**src/rtl/field_tag_decoder_if.sv**
```systemverilog
// Byte-in / descriptor-out / payload-out bundle for the protobuf tag decoder.
// slave is the decoder's view; master is the view of whoever drives it.
interface field_tag_decoder_if #(
  parameter int FIELD_ID_W = 16,
  parameter int LEN_W      = 32
);
  logic [7:0]            s_data_i;
  logic                  s_valid_i;
  logic                  s_last_i;
  logic                  s_rdy_o;
  logic [FIELD_ID_W-1:0] field_id_o;
  logic [2:0]            wire_type_o;
  logic [LEN_W-1:0]      length_o;
  logic                  field_id_valid_o;
  logic                  field_id_rdy_i;
  logic [7:0]            m_data_o;
  logic                  m_valid_o;
  logic                  m_last_o;
  logic                  m_rdy_i;
  logic                  err_o;

  modport slave (
    input  s_data_i, s_valid_i, s_last_i, field_id_rdy_i, m_rdy_i,
    output s_rdy_o, field_id_o, wire_type_o, length_o, field_id_valid_o,
           m_data_o, m_valid_o, m_last_o, err_o
  );

  modport master (
    output s_data_i, s_valid_i, s_last_i, field_id_rdy_i, m_rdy_i,
    input  s_rdy_o, field_id_o, wire_type_o, length_o, field_id_valid_o,
           m_data_o, m_valid_o, m_last_o, err_o
  );
endinterface

```
**src/rtl/field_tag_decoder.sv**
```systemverilog
// Protobuf key/length varint decoder: descriptor 1 cycle after the terminating byte, payload via a 1-entry skid.
// Input stalls while a descriptor waits for field_id_rdy_i or the payload register is full and not draining.
module field_tag_decoder #(
  parameter int FIELD_ID_W       = 16,
  parameter int LEN_W            = 32,
  parameter int MAX_VARINT_BYTES = 5
) (
  input logic               clk_i,
  input logic               reset_i,
  field_tag_decoder_if.slave bus
);

  localparam int ACC_W = 7 * MAX_VARINT_BYTES;
  localparam int VC_W  = 4;

  typedef enum logic [2:0] {KEY, LEN, DESC, PAYLOAD, DRAIN} state_t;

  state_t                state;
  logic                  live;
  logic [ACC_W-1:0]      acc;
  logic [VC_W-1:0]       vcnt;
  logic [LEN_W-1:0]      cnt;
  logic [FIELD_ID_W-1:0] fid_q;
  logic [2:0]            wt_q;
  logic [LEN_W-1:0]      len_q;
  logic                  desc_vld;
  logic [7:0]            m_dat;
  logic                  m_vld;
  logic                  m_lst;
  logic                  err;

  logic                  s_rdy;
  logic                  take;
  logic                  cont;
  logic [ACC_W-1:0]      acc_nxt;
  logic [2:0]            key_wt;
  logic                  key_wt_ok;
  logic                  fid_zero;
  logic                  fid_ovf;
  logic                  len_ovf;
  logic                  len_nz;
  logic                  vovf;
  logic                  key_bad;
  logic                  len_bad;
  logic                  pay_last;
  logic                  wt0_ovl;

  always_comb begin
    s_rdy = 1'b0;
    case (state)
      KEY, LEN, DRAIN: s_rdy = live;
      PAYLOAD:         s_rdy = live && (!m_vld || bus.m_rdy_i);
      default:         s_rdy = 1'b0;
    endcase
  end

  // Full-width accumulator so over-wide keys/lengths are detected, never truncated.
  always_comb begin
    take      = bus.s_valid_i && s_rdy;
    cont      = bus.s_data_i[7];
    acc_nxt   = acc | (ACC_W'(bus.s_data_i[6:0]) << (7 * vcnt));
    key_wt    = acc_nxt[2:0];
    key_wt_ok = (key_wt == 3'd0) || (key_wt == 3'd1) || (key_wt == 3'd2) || (key_wt == 3'd5);
    fid_zero  = (acc_nxt >> 3) == '0;
    fid_ovf   = (acc_nxt >> (FIELD_ID_W + 3)) != '0;
    len_ovf   = (acc_nxt >> LEN_W) != '0;
    len_nz    = acc_nxt != '0;
    vovf      = vcnt == VC_W'(MAX_VARINT_BYTES);
    key_bad   = vovf || bus.s_last_i || (!cont && (!key_wt_ok || fid_zero || fid_ovf));
    len_bad   = vovf || (!cont && len_ovf) || (bus.s_last_i && (cont || len_nz));
    pay_last  = (wt_q == 3'd0) ? !cont : (cnt == LEN_W'(1));
    wt0_ovl   = (wt_q == 3'd0) && cont && (vcnt == VC_W'(9));
  end

  always_ff @(posedge clk_i) begin
    if (reset_i) begin
      state    <= KEY;
      live     <= 1'b0;
      acc      <= '0;
      vcnt     <= '0;
      cnt      <= '0;
      fid_q    <= '0;
      wt_q     <= '0;
      len_q    <= '0;
      desc_vld <= 1'b0;
      m_dat    <= '0;
      m_vld    <= 1'b0;
      m_lst    <= 1'b0;
      err      <= 1'b0;
    end else begin
      live <= 1'b1;
      if (m_vld && bus.m_rdy_i) begin
        m_vld <= 1'b0;
        m_lst <= 1'b0;
      end
      case (state)
        KEY: if (take) begin
          if (key_bad) begin
            err   <= 1'b1;
            state <= bus.s_last_i ? KEY : DRAIN;
            acc   <= '0;
            vcnt  <= '0;
          end else if (cont) begin
            acc  <= acc_nxt;
            vcnt <= vcnt + 1'b1;
          end else begin
            acc   <= '0;
            vcnt  <= '0;
            fid_q <= acc_nxt[FIELD_ID_W+2:3];
            wt_q  <= key_wt;
            if (key_wt == 3'd2) begin
              state <= LEN;
            end else begin
              len_q    <= (key_wt == 3'd1) ? LEN_W'(8) : (key_wt == 3'd5) ? LEN_W'(4) : '0;
              desc_vld <= 1'b1;
              state    <= DESC;
            end
          end
        end
        LEN: if (take) begin
          if (len_bad) begin
            err   <= 1'b1;
            state <= bus.s_last_i ? KEY : DRAIN;
            acc   <= '0;
            vcnt  <= '0;
          end else if (cont) begin
            acc  <= acc_nxt;
            vcnt <= vcnt + 1'b1;
          end else begin
            acc      <= '0;
            vcnt     <= '0;
            len_q    <= acc_nxt[LEN_W-1:0];
            desc_vld <= 1'b1;
            state    <= DESC;
          end
        end
        DESC: if (bus.field_id_rdy_i) begin
          desc_vld <= 1'b0;
          cnt      <= len_q;
          vcnt     <= '0;
          state    <= ((wt_q == 3'd2) && (len_q == '0)) ? KEY : PAYLOAD;
        end
        PAYLOAD: if (take) begin
          if (wt0_ovl) begin
            err   <= 1'b1;
            vcnt  <= '0;
            state <= bus.s_last_i ? KEY : DRAIN;
          end else begin
            m_dat <= bus.s_data_i;
            m_vld <= 1'b1;
            // A premature s_last still closes the field so downstream is not left open.
            m_lst <= pay_last || bus.s_last_i;
            if (wt_q == 3'd0) vcnt <= vcnt + 1'b1;
            else              cnt  <= cnt - 1'b1;
            if (bus.s_last_i && !pay_last) err <= 1'b1;
            if (pay_last || bus.s_last_i) begin
              vcnt  <= '0;
              state <= KEY;
            end
          end
        end
        DRAIN: if (take && bus.s_last_i) state <= KEY;
        default: state <= KEY;
      endcase
    end
  end

  assign bus.s_rdy_o          = s_rdy;
  assign bus.field_id_o       = fid_q;
  assign bus.wire_type_o      = wt_q;
  assign bus.length_o         = len_q;
  assign bus.field_id_valid_o = desc_vld;
  assign bus.m_data_o         = m_dat;
  assign bus.m_valid_o        = m_vld;
  assign bus.m_last_o         = m_lst;
  assign bus.err_o            = err;

endmodule

```
**src/flat_wrapper.sv**
```systemverilog
// flat-port wrapper written by rule: the top's interface ports become plain ports
module field_tag_decoder_flat 
#(
  parameter int FIELD_ID_W       = 16,
  parameter int LEN_W            = 32,
  parameter int MAX_VARINT_BYTES = 5
)
  (clk_i, reset_i, bus_s_data_i, bus_s_valid_i, bus_s_last_i, bus_field_id_rdy_i, bus_m_rdy_i, bus_s_rdy_o, bus_field_id_o, bus_wire_type_o, bus_length_o, bus_field_id_valid_o, bus_m_data_o, bus_m_valid_o, bus_m_last_o, bus_err_o);
  field_tag_decoder_if #(.FIELD_ID_W(FIELD_ID_W), .LEN_W(LEN_W)) bus_i ();
  input logic clk_i;
  input logic reset_i;
  input wire logic [$bits(bus_i.s_data_i)-1:0] bus_s_data_i;
  input wire logic [$bits(bus_i.s_valid_i)-1:0] bus_s_valid_i;
  input wire logic [$bits(bus_i.s_last_i)-1:0] bus_s_last_i;
  input wire logic [$bits(bus_i.field_id_rdy_i)-1:0] bus_field_id_rdy_i;
  input wire logic [$bits(bus_i.m_rdy_i)-1:0] bus_m_rdy_i;
  output wire logic [$bits(bus_i.s_rdy_o)-1:0] bus_s_rdy_o;
  output wire logic [$bits(bus_i.field_id_o)-1:0] bus_field_id_o;
  output wire logic [$bits(bus_i.wire_type_o)-1:0] bus_wire_type_o;
  output wire logic [$bits(bus_i.length_o)-1:0] bus_length_o;
  output wire logic [$bits(bus_i.field_id_valid_o)-1:0] bus_field_id_valid_o;
  output wire logic [$bits(bus_i.m_data_o)-1:0] bus_m_data_o;
  output wire logic [$bits(bus_i.m_valid_o)-1:0] bus_m_valid_o;
  output wire logic [$bits(bus_i.m_last_o)-1:0] bus_m_last_o;
  output wire logic [$bits(bus_i.err_o)-1:0] bus_err_o;
  assign bus_i.s_data_i = bus_s_data_i;
  assign bus_i.s_valid_i = bus_s_valid_i;
  assign bus_i.s_last_i = bus_s_last_i;
  assign bus_i.field_id_rdy_i = bus_field_id_rdy_i;
  assign bus_i.m_rdy_i = bus_m_rdy_i;
  assign bus_s_rdy_o = bus_i.s_rdy_o;
  assign bus_field_id_o = bus_i.field_id_o;
  assign bus_wire_type_o = bus_i.wire_type_o;
  assign bus_length_o = bus_i.length_o;
  assign bus_field_id_valid_o = bus_i.field_id_valid_o;
  assign bus_m_data_o = bus_i.m_data_o;
  assign bus_m_valid_o = bus_i.m_valid_o;
  assign bus_m_last_o = bus_i.m_last_o;
  assign bus_err_o = bus_i.err_o;
  field_tag_decoder #(.FIELD_ID_W(FIELD_ID_W), .LEN_W(LEN_W), .MAX_VARINT_BYTES(MAX_VARINT_BYTES)) u_core (.clk_i(clk_i), .reset_i(reset_i), .bus(bus_i));
endmodule
```
**config.mk**
```make
export PLATFORM = asap7
export DESIGN_NAME = field_tag_decoder_flat
export DESIGN_NICKNAME = d
export VERILOG_FILES = /design/src/rtl/field_tag_decoder_if.sv /design/src/rtl/field_tag_decoder.sv /design/src/flat_wrapper.sv
export SDC_FILE = /design/constraint.sdc
export NUM_CORES = 1
export LEC_CHECK = 0
export BUFFER_PORTS_ARGS = -buffer_cell BUFx2_ASAP7_75t_R
export CELL_PAD_IN_SITES_DETAIL_PLACEMENT = 1
export CELL_PAD_IN_SITES_GLOBAL_PLACEMENT = 2
export CORE_MARGIN = 2
export CORE_UTILIZATION = 34
export CORNER = BC
export DETAILED_ROUTE_END_ITERATION = 7
export PLACE_DENSITY_LB_ADDON = 0.1
export RECOVER_POWER = 100
export SLEW_MARGIN = 20
export SYNTH_ARGS = -nofsm -noshare
export SYNTH_HDL_FRONTEND = slang
export SYNTH_SLANG_ARGS = --single-unit
```
**constraint.sdc**
```tcl
# times in ps, capacitances in fF
create_clock -name clk_i -period 425 [get_ports clk_i]
set_clock_uncertainty 5 [all_clocks]
set_input_delay 85 -clock clk_i [delete_from_list [all_inputs] [get_ports clk_i]]
set_output_delay 85 -clock clk_i [all_outputs]
set_load 5 [all_outputs]
```
# Word-level counts from Yosys, hierarchy flattened
# Cells that the tools add are included.
# Widths: inputs -> output; s select.
# word_totals
elab_cells,176
out_inout_bits,64
ff_bits,138
input_bits,14
# op_classes
add_sub_neg,2
n_shift,1
reduce_logical,50
multipliers,1
n_bitwise,4
n_eq_ne,30
mux,75
# op_table
op,n
$mux 32,12
$mux 35,5
$pmux 32 s2,2
$reduce_bool 35->1,3
$pmux 35 s2,1
$mux 4,10
$mux 3,13
$logic_not 35->1,1
$or 35x35->35,1
$shl 7x7->35,1
$eq 32x1->1 const B,1
$logic_not 32->1,1
$sub 32x1->32 const B,1
$mux 1,25
$ne 2x2->1 const B,8
$pmux 4 s4,1
$reduce_and 8->1,2
$pmux 3 s5,1
$eq 3x2->1 const B,4
$logic_or 1x1->1,12
$ne 2x1->1 const B,6
$logic_and 1x1->1,11
$logic_not 3->1,3
$reduce_and 9->1,1
other kinds (23),37

# Depth between registers and ports, before layout
# Gate-level depths: netlist of the first run.
# logic_depth
word_depth,15
depth_mapped,12
ltp_nobuf,8

# Least setup slack after synthesis of the first run
# OpenSTA, ideal clock, no wires.
# synth_path
path_kind,input port to flip-flop
start,in bus_s_data_i[2]
end,"reg u_core.desc_vld, in the netlist u_core.bus.field_id_valid_o"
cell_stages,10
slack_ps,113.6
arrival_time_ps,291.2
t_required_ps,404.8
path_buffers,2
setup_ps,15.2
path_cell_list,BUFx6f NAND2x1 OA31x2 AND4x1 AND5x1 AND5x2 NOR3x2 BUFx6f OR4x1 AOI21x1
# synth_between
elab_chain_len,13
word_cells_on_any_way,27
cone_classes,eq/ne (6); shift (1); bitwise (1); reduce/logical (19)
# synth_rtl
element,line_no,rtl
from (decl),flat_wrapper.sv:12,input wire logic [$bits(bus_i.s_data_i)-1:0] bus_s_data_i;
$shl 7x7->35 *,field_tag_decoder.sv:61,acc_nxt = acc | (ACC_W'(bus.s_data_i[6:0]) << (7 * vcnt));
$or 35x35->35 *,field_tag_decoder.sv:61,
$eq 3x1->1 / $logic_not 3->1 (equally long branches),field_tag_decoder.sv:63,key_wt_ok = (key_wt == 3'd0) || (key_wt == 3'd1) || (key_wt == 3'd2) || (key_wt == 3'd5);
$logic_or 1x1->1 (3 in series),field_tag_decoder.sv:63,
$logic_not 1->1,field_tag_decoder.sv:69,key_bad = vovf || bus.s_last_i || (!cont && (!key_wt_ok || fid_zero || fid_ovf));
$logic_or 1x1->1 (2 in series),field_tag_decoder.sv:69,
$logic_and 1x1->1,field_tag_decoder.sv:69,
$logic_or 1x1->1,field_tag_decoder.sv:69,
$ne 2x2->1 (no source line),n/a,
$reduce_and 9->1 (no source line) *,n/a,
to (signal assigned),field_tag_decoder.sv:85,desc_vld <= 1'b0;
to (signal assigned),field_tag_decoder.sv:115,desc_vld <= 1'b1;
to (signal assigned),field_tag_decoder.sv:133,desc_vld <= 1'b1;
to (decl),field_tag_decoder.sv:26,logic desc_vld;
# Every way passes the cells marked *; elsewhere a longest branch is shown, timed or not.
# A chain may end at the register's enable or synchronous reset.

# Worst setup path after layout of the first run
# layout_path
start,reg u_core.vcnt[2]
end,"reg u_core.fid_q[0], in the netlist u_core.bus.field_id_o[0]"
# layout_between
elab_chain_len,14
word_cells_on_any_way,21
cone_classes,mul (1); eq/ne (4); shift (1); bitwise (2); reduce/logical (13)
# layout_rtl
element,line_no,rtl
from (decl),field_tag_decoder.sv:21,logic [VC_W-1:0] vcnt;
from (signal assigned),field_tag_decoder.sv:105,vcnt <= vcnt + 1'b1;
from (signal assigned),field_tag_decoder.sv:128,vcnt <= vcnt + 1'b1;
from (signal assigned),field_tag_decoder.sv:153,if (wt_q == 3'd0) vcnt <= vcnt + 1'b1;
$mul 3x4->7,field_tag_decoder.sv:61,
$shl 7x7->35,field_tag_decoder.sv:61,
$or 35x35->35,field_tag_decoder.sv:61,
$eq 3x1->1 / $logic_not 3->1 (equally long branches),field_tag_decoder.sv:63,
$logic_or 1x1->1 (3 in series),field_tag_decoder.sv:63,
$logic_not 1->1,field_tag_decoder.sv:69,
$logic_or 1x1->1 (2 in series),field_tag_decoder.sv:69,
$logic_and 1x1->1,field_tag_decoder.sv:69,
$logic_or 1x1->1,field_tag_decoder.sv:69,
$not 1->1 (no source line),n/a,
$reduce_and 4->1 (no source line),n/a,
to (signal assigned),field_tag_decoder.sv:109,fid_q <= acc_nxt[FIELD_ID_W+2:3];
to (decl),field_tag_decoder.sv:23,logic [FIELD_ID_W-1:0] fid_q;
# Parallel ways exist; a longest one is shown, timed or not.

==> results of run 1 <==
-- final cells by class --
cell class,instances,share of cell area (%)
multi-input cells,658,53.5
well taps,140,3.06
repair buffers,95,5.45
flip-flops and latches,138,30.1
clock buffers,27,3.71
inverters,120,3.96
clock inverters,4,0.218
-- cells by family after synthesis --
| family | share of synthesized area [%] |
|---|---|
| flops | 32.4 |
| compound gates | 30.6 |
| xor+xnor | 0.258 |
| buf+inv | 9.94 |
| simple gates | 26.8 |
-- how the worst max path moves through the flow --
stage,from,end,depth (start not counted)
finish,u_core.vcnt[2],u_core.bus.field_id_o[0],9
global placement,bus_s_data_i[6],u_core.bus.length_o[3],9
floorplan,bus_s_data_i[2],u_core.bus.field_id_valid_o,10
global route,u_core.vcnt[2],u_core.bus.field_id_o[0],9
detailed placement,bus_s_data_i[3],u_core.bus.length_o[3],9
CTS,u_core.vcnt[1],u_core.bus.length_o[3],9
-- sequential cells by signal (all words and copies together) (netlist names) --
signal and count:
u_core.cnt 32, u_core.bus.m_valid_o 1, u_core.acc 35, u_core.live 1, u_core.bus.m_data_o 8, u_core.bus.err_o 1
u_core.bus.field_id_o 16, u_core.state 3, u_core.vcnt 4, u_core.bus.m_last_o 1, u_core.bus.wire_type_o 3, u_core.bus.length_o 32
u_core.bus.field_id_valid_o 1
-- cell usage after synthesis (2+ instances only) --
cell type	instances
AO21x2	28
OAI22x1	7
AO22x1	6
AND3x1	37
NOR2x1	106
NAND3x1	4
AND2x2	31
BUFx6f	10
AO221x1	13
DFFHQNx1	138
NAND2x2	3
INVx1	117
NOR2x2	2
AOI221x1	2
OR2x2	16
BUFx3	10
OR5x1	3
BUFx12f	3
AO32x1	5
AO31x2	3
AOI211x1	6
NAND2x1	50
XNOR2x2	2
OA211x2	43
OR4x1	12
INVx2	3
AND5x1	10
OA21x2	76
BUFx2	54
AO21x1	42
OA31x2	40
OAI21x1	10
AOI21x1	18
NOR3x2	2
AND4x1	29
OR3x1	48
-- layer usage --
layer	track usage (%)	up-vias	share of wire [%]
M1	-	3528	-
M2	18.0	5264	44
M3	15.7	315	49
M4	1.96	71	4.7
M5	1.63	0	2.2
M6	0	0	0
M7	0	-	0
-- placed cells by master, fill, tap and decap left out, types with 12 or more instances in the layout --
master / instances
BUFx10: 16
BUFx2: 86
OA211x2: 43
AND4x1: 29
DFFHQNx1: 138
INVx1: 117
OR2x2: 16
AO21x2: 28
OA31x2: 40
AO221x1: 13
AOI21x1: 18
NAND2x1: 51
AND2x2: 31
NOR2x1: 106
OA21x2: 76
AO21x1: 42
AND3x1: 37
OR3x1: 48
OR4x1: 12
-- power by group --
group	total, W	internal, W	switching (W)
registers	0.000571	0.000537	0.0000332
logic	0.000561	0.000207	0.000353
clock network	0.000525	0.000321	0.000204
total	0.00166	0.00107	0.000590
-- per-stage QoR --
| stage | utilization (%) | instance area [um^2] | hold slack, ps | cells | setup WS, ps |
|---|---|---|---|---|---|
| 5_1_grt | 37.1 | 134 | 32.4 | 1182 | 26.6 |
| 2_1_floorplan | - | 124 | 30.2 | 993 | 114 |
| 4_1_cts | 37.2 | 134 | 32.1 | 1182 | 68.0 |
| 3_5_place_dp | 35.7 | 129 | 31.8 | 1151 | 56.9 |
| 3_3_place_gp | 35.7 | 129 | 31.4 | 1151 | 57.3 |
| 6_report | 37.1 | 134 | 31.5 | 1182 | 40.2 |
-- worst max-delay path: stages (launching register included) --
cell and delay (ps):
DFFHQNx1 72, NAND2x1 37, OR3x1 38, OA21x2 30, NAND3x1 20, OA31x2 27
AND4x1 22, BUFx2 52, AND2x2 29, OA21x2 16
==> run_results.csv, run 1 <==
group,metric,value,unit
outcome,outcome,"completed",
global_routing,grt_pass1_vias,8435,
synth,async_flop_share,0,%
synth,synth_nets,1007,
worst_hold_path,min_delay_path_depth,1,
timing,finalSetupViolations,0,
clock_tree,cts-htree-levels,4,
global_routing,grt_pass1_wl,5.11,mm
layout,diodes,0,
worst_hold_path,holdCritPathClass,"flop to flop",
detailed_routing,wl_per_cell,2.91,um
global_routing,grt_usage,7.72,%
synth,syn_area,124,um^2
layout,final_nets,1044,
floorplan,initial_core_util,34.5,%
timing,rsz0062_at_grt,"false",
critical_path,required,475,ps
layout,area_growth,7.50,%
clock_tree,cts_tree,"done",
layout,drive_above_1_share,36.0,%
critical_path,reg2reg_to,"u_core.bus.field_id_o[0]",
placement,hpwl,2.51,mm
layout,fillers,2156,
synth,synthCells,993,
clock_tree,cts_sinks,138,
power_and_ir_drop,irDropWorstVdd,3.60,mV
synth,yosysWarnings,1,
detailed_routing,wl_m2,1.50,mm
synth,yosysSeqAreaShare,32.4,%
critical_path,path_class,"flop to flop",
critical_path,rrSetupSlack,40,ps
detailed_routing,drcViolationCount,0,
floorplan,die_h,23.1,um
detailed_routing,wl,3.44,mm
floorplan,die_x,23.1,um
floorplan,core_area,360,um^2
synth,ys.flop_type,"DFFHQNx1",
timing,relSlewSlack,34.8,%
timing,setup_tns,0,ps
synth,yosysTopAreaCell,"DFFHQNx1",
synth,ys_types,40,
clock_tree,clk_latency,66,ps
floorplan,die_area,534,um^2
worst_hold_path,worstHoldStart,"u_core.bus.field_id_valid_o",
placement,portBuffers,77,
clock_tree,cts_root_buf,"BUFx4",
clock_tree,holdBufCountCts,0,
synth,synthTopCellsByArea,"DFFHQNx1 32%, NOR2x1 7.5%, OA31x2 7.0%",
power_and_ir_drop,power_density,12400,nW/um^2
synth,postSynthAreaPerCell,0.125,um^2
detailed_routing,vias,9178,
timing,drv_slew,0,
timing,fin_crit,385,ps
critical_path,cp_max_fo,38,
synth,synth_top_area_share,32.4,%
critical_path,r2r_cells,9,
layout,multi_input_area,71.4,um^2
clock_tree,cts_buffers,17,
power_and_ir_drop,p_leak,90.5,nW
critical_path,worstSetupEndpointType,"flop",
timing,max_freq,2.60,GHz
worst_hold_path,holdPathEnd,"u_core.bus.field_id_valid_o",
critical_path,r2r-start,"u_core.vcnt[2]",
floorplan,rows,70,
detailed_routing,ant_nets,0,
detailed_routing,drtIter0Drc,154,
clock_tree,clk_pin_slew,13,ps
floorplan,io_pins,78,
critical_path,cp_data_arrival_time,435,ps
clock_tree,ctsResizeCount,0,
global_routing,overflow,0,
synth,ys_ff_latch,138,
power_and_ir_drop,p_total,0.00166,W
clock_tree,cts_setup_buffers,0,
timing,tightest_slew,209,ps
placement,gp_congestion,0.566,
detailed_routing,drtPass1Iterations,3,
layout,register_area,40.2,um^2
timing,final_hold_viol_count,0,
global_routing,grt_max_degree,64,
detailed_routing,m4_length,163,um
run,maxCapViolCount,0,
detailed_routing,vias_per_cell,7.76,
timing,period_share,90.5,%
clock_tree,cts_buffer_depth,2,
detailed_routing,m3WireLength,1.70,mm
critical_path,worst_setup_path_start_kind,"flop",
Power figures use the tool's default switching activity.
==> run 2: changes to the inputs <==
Settings changed: REMOVE_ABC_BUFFERS set to 1.
==> run 2 against run 1 <==
Against the previous run:
- sequential cell count unchanged
- first-iteration DRC count up 51%
- clock-buffer cell count up 1
- via count down 1.0%
- fmax rose by 0.20%
- sequential power is essentially flat
==> run_results.csv, run 2 (synthesis gave the netlist of run 1 again) <==
group,metric,value,unit
outcome,outcome,"completed",
critical_path,cp_data_arrival_time,440,ps
layout,layout_common_cells,"138 x DFFHQNx1, 117 x INVx1, 107 x NOR2x1",
clock_tree,holdBufCountCts,0,
clock_tree,ctsResizeCount,0,
floorplan,io_pins,78,
run,maxCapViolCount,0,
timing,setup_tns,0,ps
timing,max_freq,2.60,GHz
critical_path,worst_setup_path_start_kind,"flop",
layout,area_growth,8.94,%
detailed_routing,drtIter0Drc,233,
critical_path,cp_max_fo,29,
detailed_routing,vias,9083,
power_and_ir_drop,irDropWorstVdd,3.46,mV
layout,drive_above_1_share,35.9,%
layout,largest_reg_flops,35,
floorplan,core_area,360,um^2
global_routing,grt_usage,7.55,%
floorplan,rows,70,
detailed_routing,m4_length,176,um
timing,final_hold_viol_count,0,
layout,stdcell_area,135,um^2
floorplan,die_area,534,um^2
clock_tree,cts_buffers,17,
timing,finalSetupViolations,0,
detailed_routing,m3WireLength,1.61,mm
layout,final_common_cell,"DFFHQNx1",
clock_tree,clk_pin_slew,14,ps
layout,regMostFlops,"u_core.acc",
detailed_routing,wl_m2,1.54,mm
placement,gp_congestion,0.555,
global_routing,grt_pass1_wl,5.05,mm
detailed_routing,ant_nets,0,
placement,hpwl,2.42,mm
floorplan,die_x,23.1,um
critical_path,required,480,ps
global_routing,grt_max_degree,58,
clock_tree,cts_root_buf,"BUFx4",
clock_tree,clk_latency,66,ps
layout,fillers,2153,
placement,place_area,129,um^2
power_and_ir_drop,p_leak,92.6,nW
clock_tree,cts_tree,"done",
critical_path,r2r-start,"u_core.vcnt[1]",
placement,portBuffers,77,
layout,diodes,0,
floorplan,initial_core_util,34.5,%
clock_tree,cts_buffer_depth,2,
timing,relSlewSlack,38.5,%
critical_path,startpoint,"u_core.vcnt[1]",
worst_hold_path,worstHoldStart,"u_core.bus.err_o",
global_routing,overflow,0,
clock_tree,cts-htree-levels,4,
clock_tree,cts_setup_buffers,0,
timing,drv_slew,0,
critical_path,worstSetupEndpointType,"flop",
detailed_routing,vias_per_cell,7.68,
layout,final_nets,1044,
timing,rsz0062_at_grt,"false",
worst_hold_path,holdCritPathClass,"flop to flop",
timing,fin_crit,384,ps
global_routing,grt_pass1_vias,8417,
floorplan,die_h,23.1,um
detailed_routing,wl_per_cell,2.86,um
detailed_routing,wl,3.38,mm
critical_path,path_class,"flop to flop",
layout,finalCoreUtilization,37.6,%
timing,tightest_slew,197,ps
detailed_routing,drcViolationCount,0,
clock_tree,cts_sinks,138,
power_and_ir_drop,power_density,13400,nW/um^2
detailed_routing,drtPass1Iterations,4,
timing,period_share,90.4,%
## run 2: cell type report
class                   instances  area, um^2  share of cell area (%)
inverters                     120        5.29                    3.91
well taps                     140        4.08                    3.02
multi-input cells             658        71.3                    52.7
clock inverters                 3       0.219                   0.162
repair buffers                 95        7.35                    5.43
flip-flops and latches        138        40.2                    29.7
clock buffers                  28        6.88                    5.08
## run 2: layer usage
layer	vias up	global-route usage, %	part of all wire (%)
M6	0	0	0
M5	0	1.20	1.5
M1	3529	-	-
M2	5189	18.6	46
M4	50	2.09	5.2
M3	315	14.7	48
M7	-	0	0
## run 2: critical path: stages, from the launching register on
cell and delay, ps:
DFFHQNx1 78, BUFx2 35, AND4x1 14, OR5x1 37, NOR2x1 8, AND5x1 32
AND5x1 35, NOR3x1 30, BUFx3 41, OA31x2 24, AO21x2 17
## run 2: per-stage QoR
step                      hold WS [ps]  instances  total power (W)  worst slack [ps]
after floorplan                   30.0        916          0.00104             -11.1
after global placement            31.4       1151          0.00115              60.6
after detailed placement          31.7       1151          0.00115              59.9
after CTS                         32.0       1182          0.00183              64.9
after global routing              33.1       1182          0.00187              34.7
final                             31.9       1182          0.00182              40.9
## run 2: report_power, final
group,total (W),switching (W),internal [W]
combinational,0.000559,0.000353,0.000206
sequential,0.000570,0.0000325,0.000537
clock,0.000687,0.000218,0.000469
total,0.00182,0.000604,0.00121
## run 2: final timing paths
path	endpoint	slack, ps	cells past startpoint
setup reg to reg	u_core.bus.length_o[11]	41	10
hold / removal	u_core.bus.err_o	32	1
setup / recovery	u_core.bus.length_o[11]	41	10
hold reg to reg	u_core.bus.err_o	32	1
==> run 3: changes to the inputs <==
Settings changed: CORE_ASPECT_RATIO set to 0.8, PLACE_DENSITY set to 0.82, PLACE_DENSITY_LB_ADDON 0.1 to not set, REMOVE_ABC_BUFFERS 1 to not set.
==> run 3 against run 2 <==
Against the previous run:
- global-route usage fell by 0.37 points
- sequential cell count stayed put
- final area grew 0.66%
- critical path depth decreased by 1
- non-clock buffer count down 1
- total power up 3.1%
- sequential power about the same
- highest routed layer unchanged
==> run_results.csv, run 3 (synthesis gave the netlist of run 1 again) <==
group,metric,value,unit
outcome,outcome,"completed",
timing,tightest_slew,235,ps
detailed_routing,drtPass1Iterations,4,
clock_tree,holdBufCountCts,0,
floorplan,die_area,535,um^2
detailed_routing,vias_per_cell,8.03,
run,maxCapViolCount,0,
clock_tree,cts-htree-levels,4,
floorplan,io_pins,78,
timing,final_hold_viol_count,0,
global_routing,grt_usage,7.18,%
placement,gp_congestion,0.593,
layout,layout_common_cells,"138 x DFFHQNx1, 118 x INVx1, 106 x NOR2x1",
floorplan,die_x,25.4,um
layout,largest_reg_flops,35,
critical_path,cp_max_fo,14,
detailed_routing,drcViolationCount,0,
power_and_ir_drop,p_sw_share,35.0,%
timing,relSlewSlack,26.4,%
floorplan,initial_core_util,34.9,%
critical_path,startpoint,"u_core.vcnt[0]",
timing,period_share,89.6,%
clock_tree,clk_pin_slew,11,ps
layout,regMostFlops,"u_core.acc",
global_routing,grt_use_m4,1.82,%
timing,max_freq,2.62,GHz
clock_tree,cts_root_buf,"BUFx8",
clock_tree,cts_setup_buffers,0,
power_and_ir_drop,power_switching,0.000654,W
worst_hold_path,min_delay_path_depth,1,
power_and_ir_drop,power_density,13700,nW/um^2
timing,fin_crit,381,ps
clock_tree,cts_buffers,17,
power_and_ir_drop,p_seq_share,30.5,%
clock_tree,ctsResizeCount,0,
detailed_routing,m3WireLength,1.53,mm
critical_path,r2r_cells,9,
global_routing,overflow,0,
global_routing,grt_use_m3,13.6,%
clock_tree,cts_tree,"done",
detailed_routing,m4_length,238,um
placement,portBuffers,77,
clock_tree,cts_sinks,138,
clock_tree,clk_latency,61,ps
critical_path,rrSetupSlack,44,ps
detailed_routing,vias,9361,
layout,area_growth,9.66,%
timing,setup_tns,0,ps
layout,diodes,0,
power_and_ir_drop,p_leak,93.3,nW
power_and_ir_drop,power_frac_comb,29.9,%
global_routing,grt_pass1_wl,4.91,mm
critical_path,r2r-start,"u_core.vcnt[0]",
global_routing,grt_pass1_vias,8474,
floorplan,core_area,356,um^2
critical_path,path_class,"flop to flop",
global_routing,grt_use_m2,17.9,%
critical_path,worst_setup_path_start_kind,"flop",
timing,drv_slew,0,
power_and_ir_drop,p_int,0.00122,W
clock_tree,cts_buffer_depth,2,
timing,rsz0062_at_grt,"false",
layout,drive_above_1_share,36.1,%
critical_path,cp_data_arrival_time,430,ps
critical_path,required,474,ps
detailed_routing,drtIter0Drc,172,
floorplan,die_h,21.1,um
layout,final_nets,1043,
detailed_routing,wl,3.27,mm
global_routing,grt_max_degree,84,
layout,finalNonFillerCells,1166,
detailed_routing,ant_nets,0,
detailed_routing,wl_m2,1.43,mm
global_routing,busiest_layer,"M2",
worst_hold_path,holdCritPathClass,"flop to flop",
placement,dp.cells,1134,
critical_path,worstSetupEndpointType,"flop",
power_and_ir_drop,clockPowerShare,39.6,%
detailed_routing,wl_per_cell,2.81,um
critical_path,crit_end,"u_core.bus.field_id_o[10]",
layout,final_common_cell,"DFFHQNx1",
critical_path,reg2reg_to,"u_core.bus.field_id_o[10]",
floorplan,rows,62,
placement,hpwl,2.35,mm
power_and_ir_drop,irDropWorstVdd,4.18,mV
timing,finalSetupViolations,0,
run 3: cell count changes in the layout (fill, tap and decap cells not counted), moves of 3 or more:
cell     before  now
BUFx3         9    6
INVx6         0    3
BUFx16f       0   16
INVx5         0    4
BUFx10       16    0
BUFx24        6    2
run 3: critical path, stage by stage, from the launching register on:
cell	delay [ps]
DFFHQNx1	68
INVx1	46
OR3x1	42
OA21x2	31
NAND3x1	20
OA31x2	26
AND4x1	50
BUFx2	41
NAND2x1	9
OA211x2	27
run 3: layer usage:
layer / share of wire, % / vias up
M7: 0 / -
M6: 0 / 0
M5: 2.5 / 0
M4: 7.3 / 86
M3: 47 / 461
M2: 44 / 5287
M1: - / 3527
run 3: final cells by class:
| type | instances | area (um^2) |
|---|---|---|
| tap | 124 | 3.62 |
| inverter | 120 | 5.28 |
| sequential | 138 | 40.2 |
| clock inverter | 11 | 1.57 |
| timing repair buffer | 94 | 7.23 |
| clock buffer | 21 | 6.65 |
| fill | 2089 | 220 |
| multi-input combinational | 658 | 71.7 |
run 3: power groups by stage:
stage / combinational (W) / sequential, W / clock [W]
2_1_floorplan: 0.000522 / 0.000569 / 0
6_report: 0.000560 / 0.000572 / 0.000741
5_1_grt: 0.000583 / 0.000573 / 0.000764
3_5_place_dp: 0.000555 / 0.000586 / 0
3_3_place_gp: 0.000554 / 0.000586 / 0
4_1_cts: 0.000557 / 0.000572 / 0.000746
run 3: stage by stage:
stage	worst slack, ps	total power [W]	cell area (um^2)	hold WS [ps]	util (%)
6_report	44.0	0.00187	136	31.5	38.3
5_1_grt	34.7	0.00192	136	33.1	38.3
4_1_cts	59.8	0.00187	136	31.7	38.3
3_5_place_dp	45.9	0.00114	128	31.5	36.0
3_3_place_gp	46.8	0.00114	128	31.2	36.0
2_1_floorplan	114	0.00109	124	30.2	-
run 3: worst min-delay path by stage:
stage / from / to
final: u_core.bus.field_id_valid_o / u_core.bus.field_id_valid_o
after global placement: u_core.bus.err_o / u_core.bus.err_o
after floorplan: u_core.bus.field_id_valid_o / u_core.bus.field_id_valid_o
after global routing: u_core.bus.err_o / u_core.bus.err_o
after detailed placement: u_core.bus.err_o / u_core.bus.err_o
after CTS: u_core.bus.err_o / u_core.bus.err_o
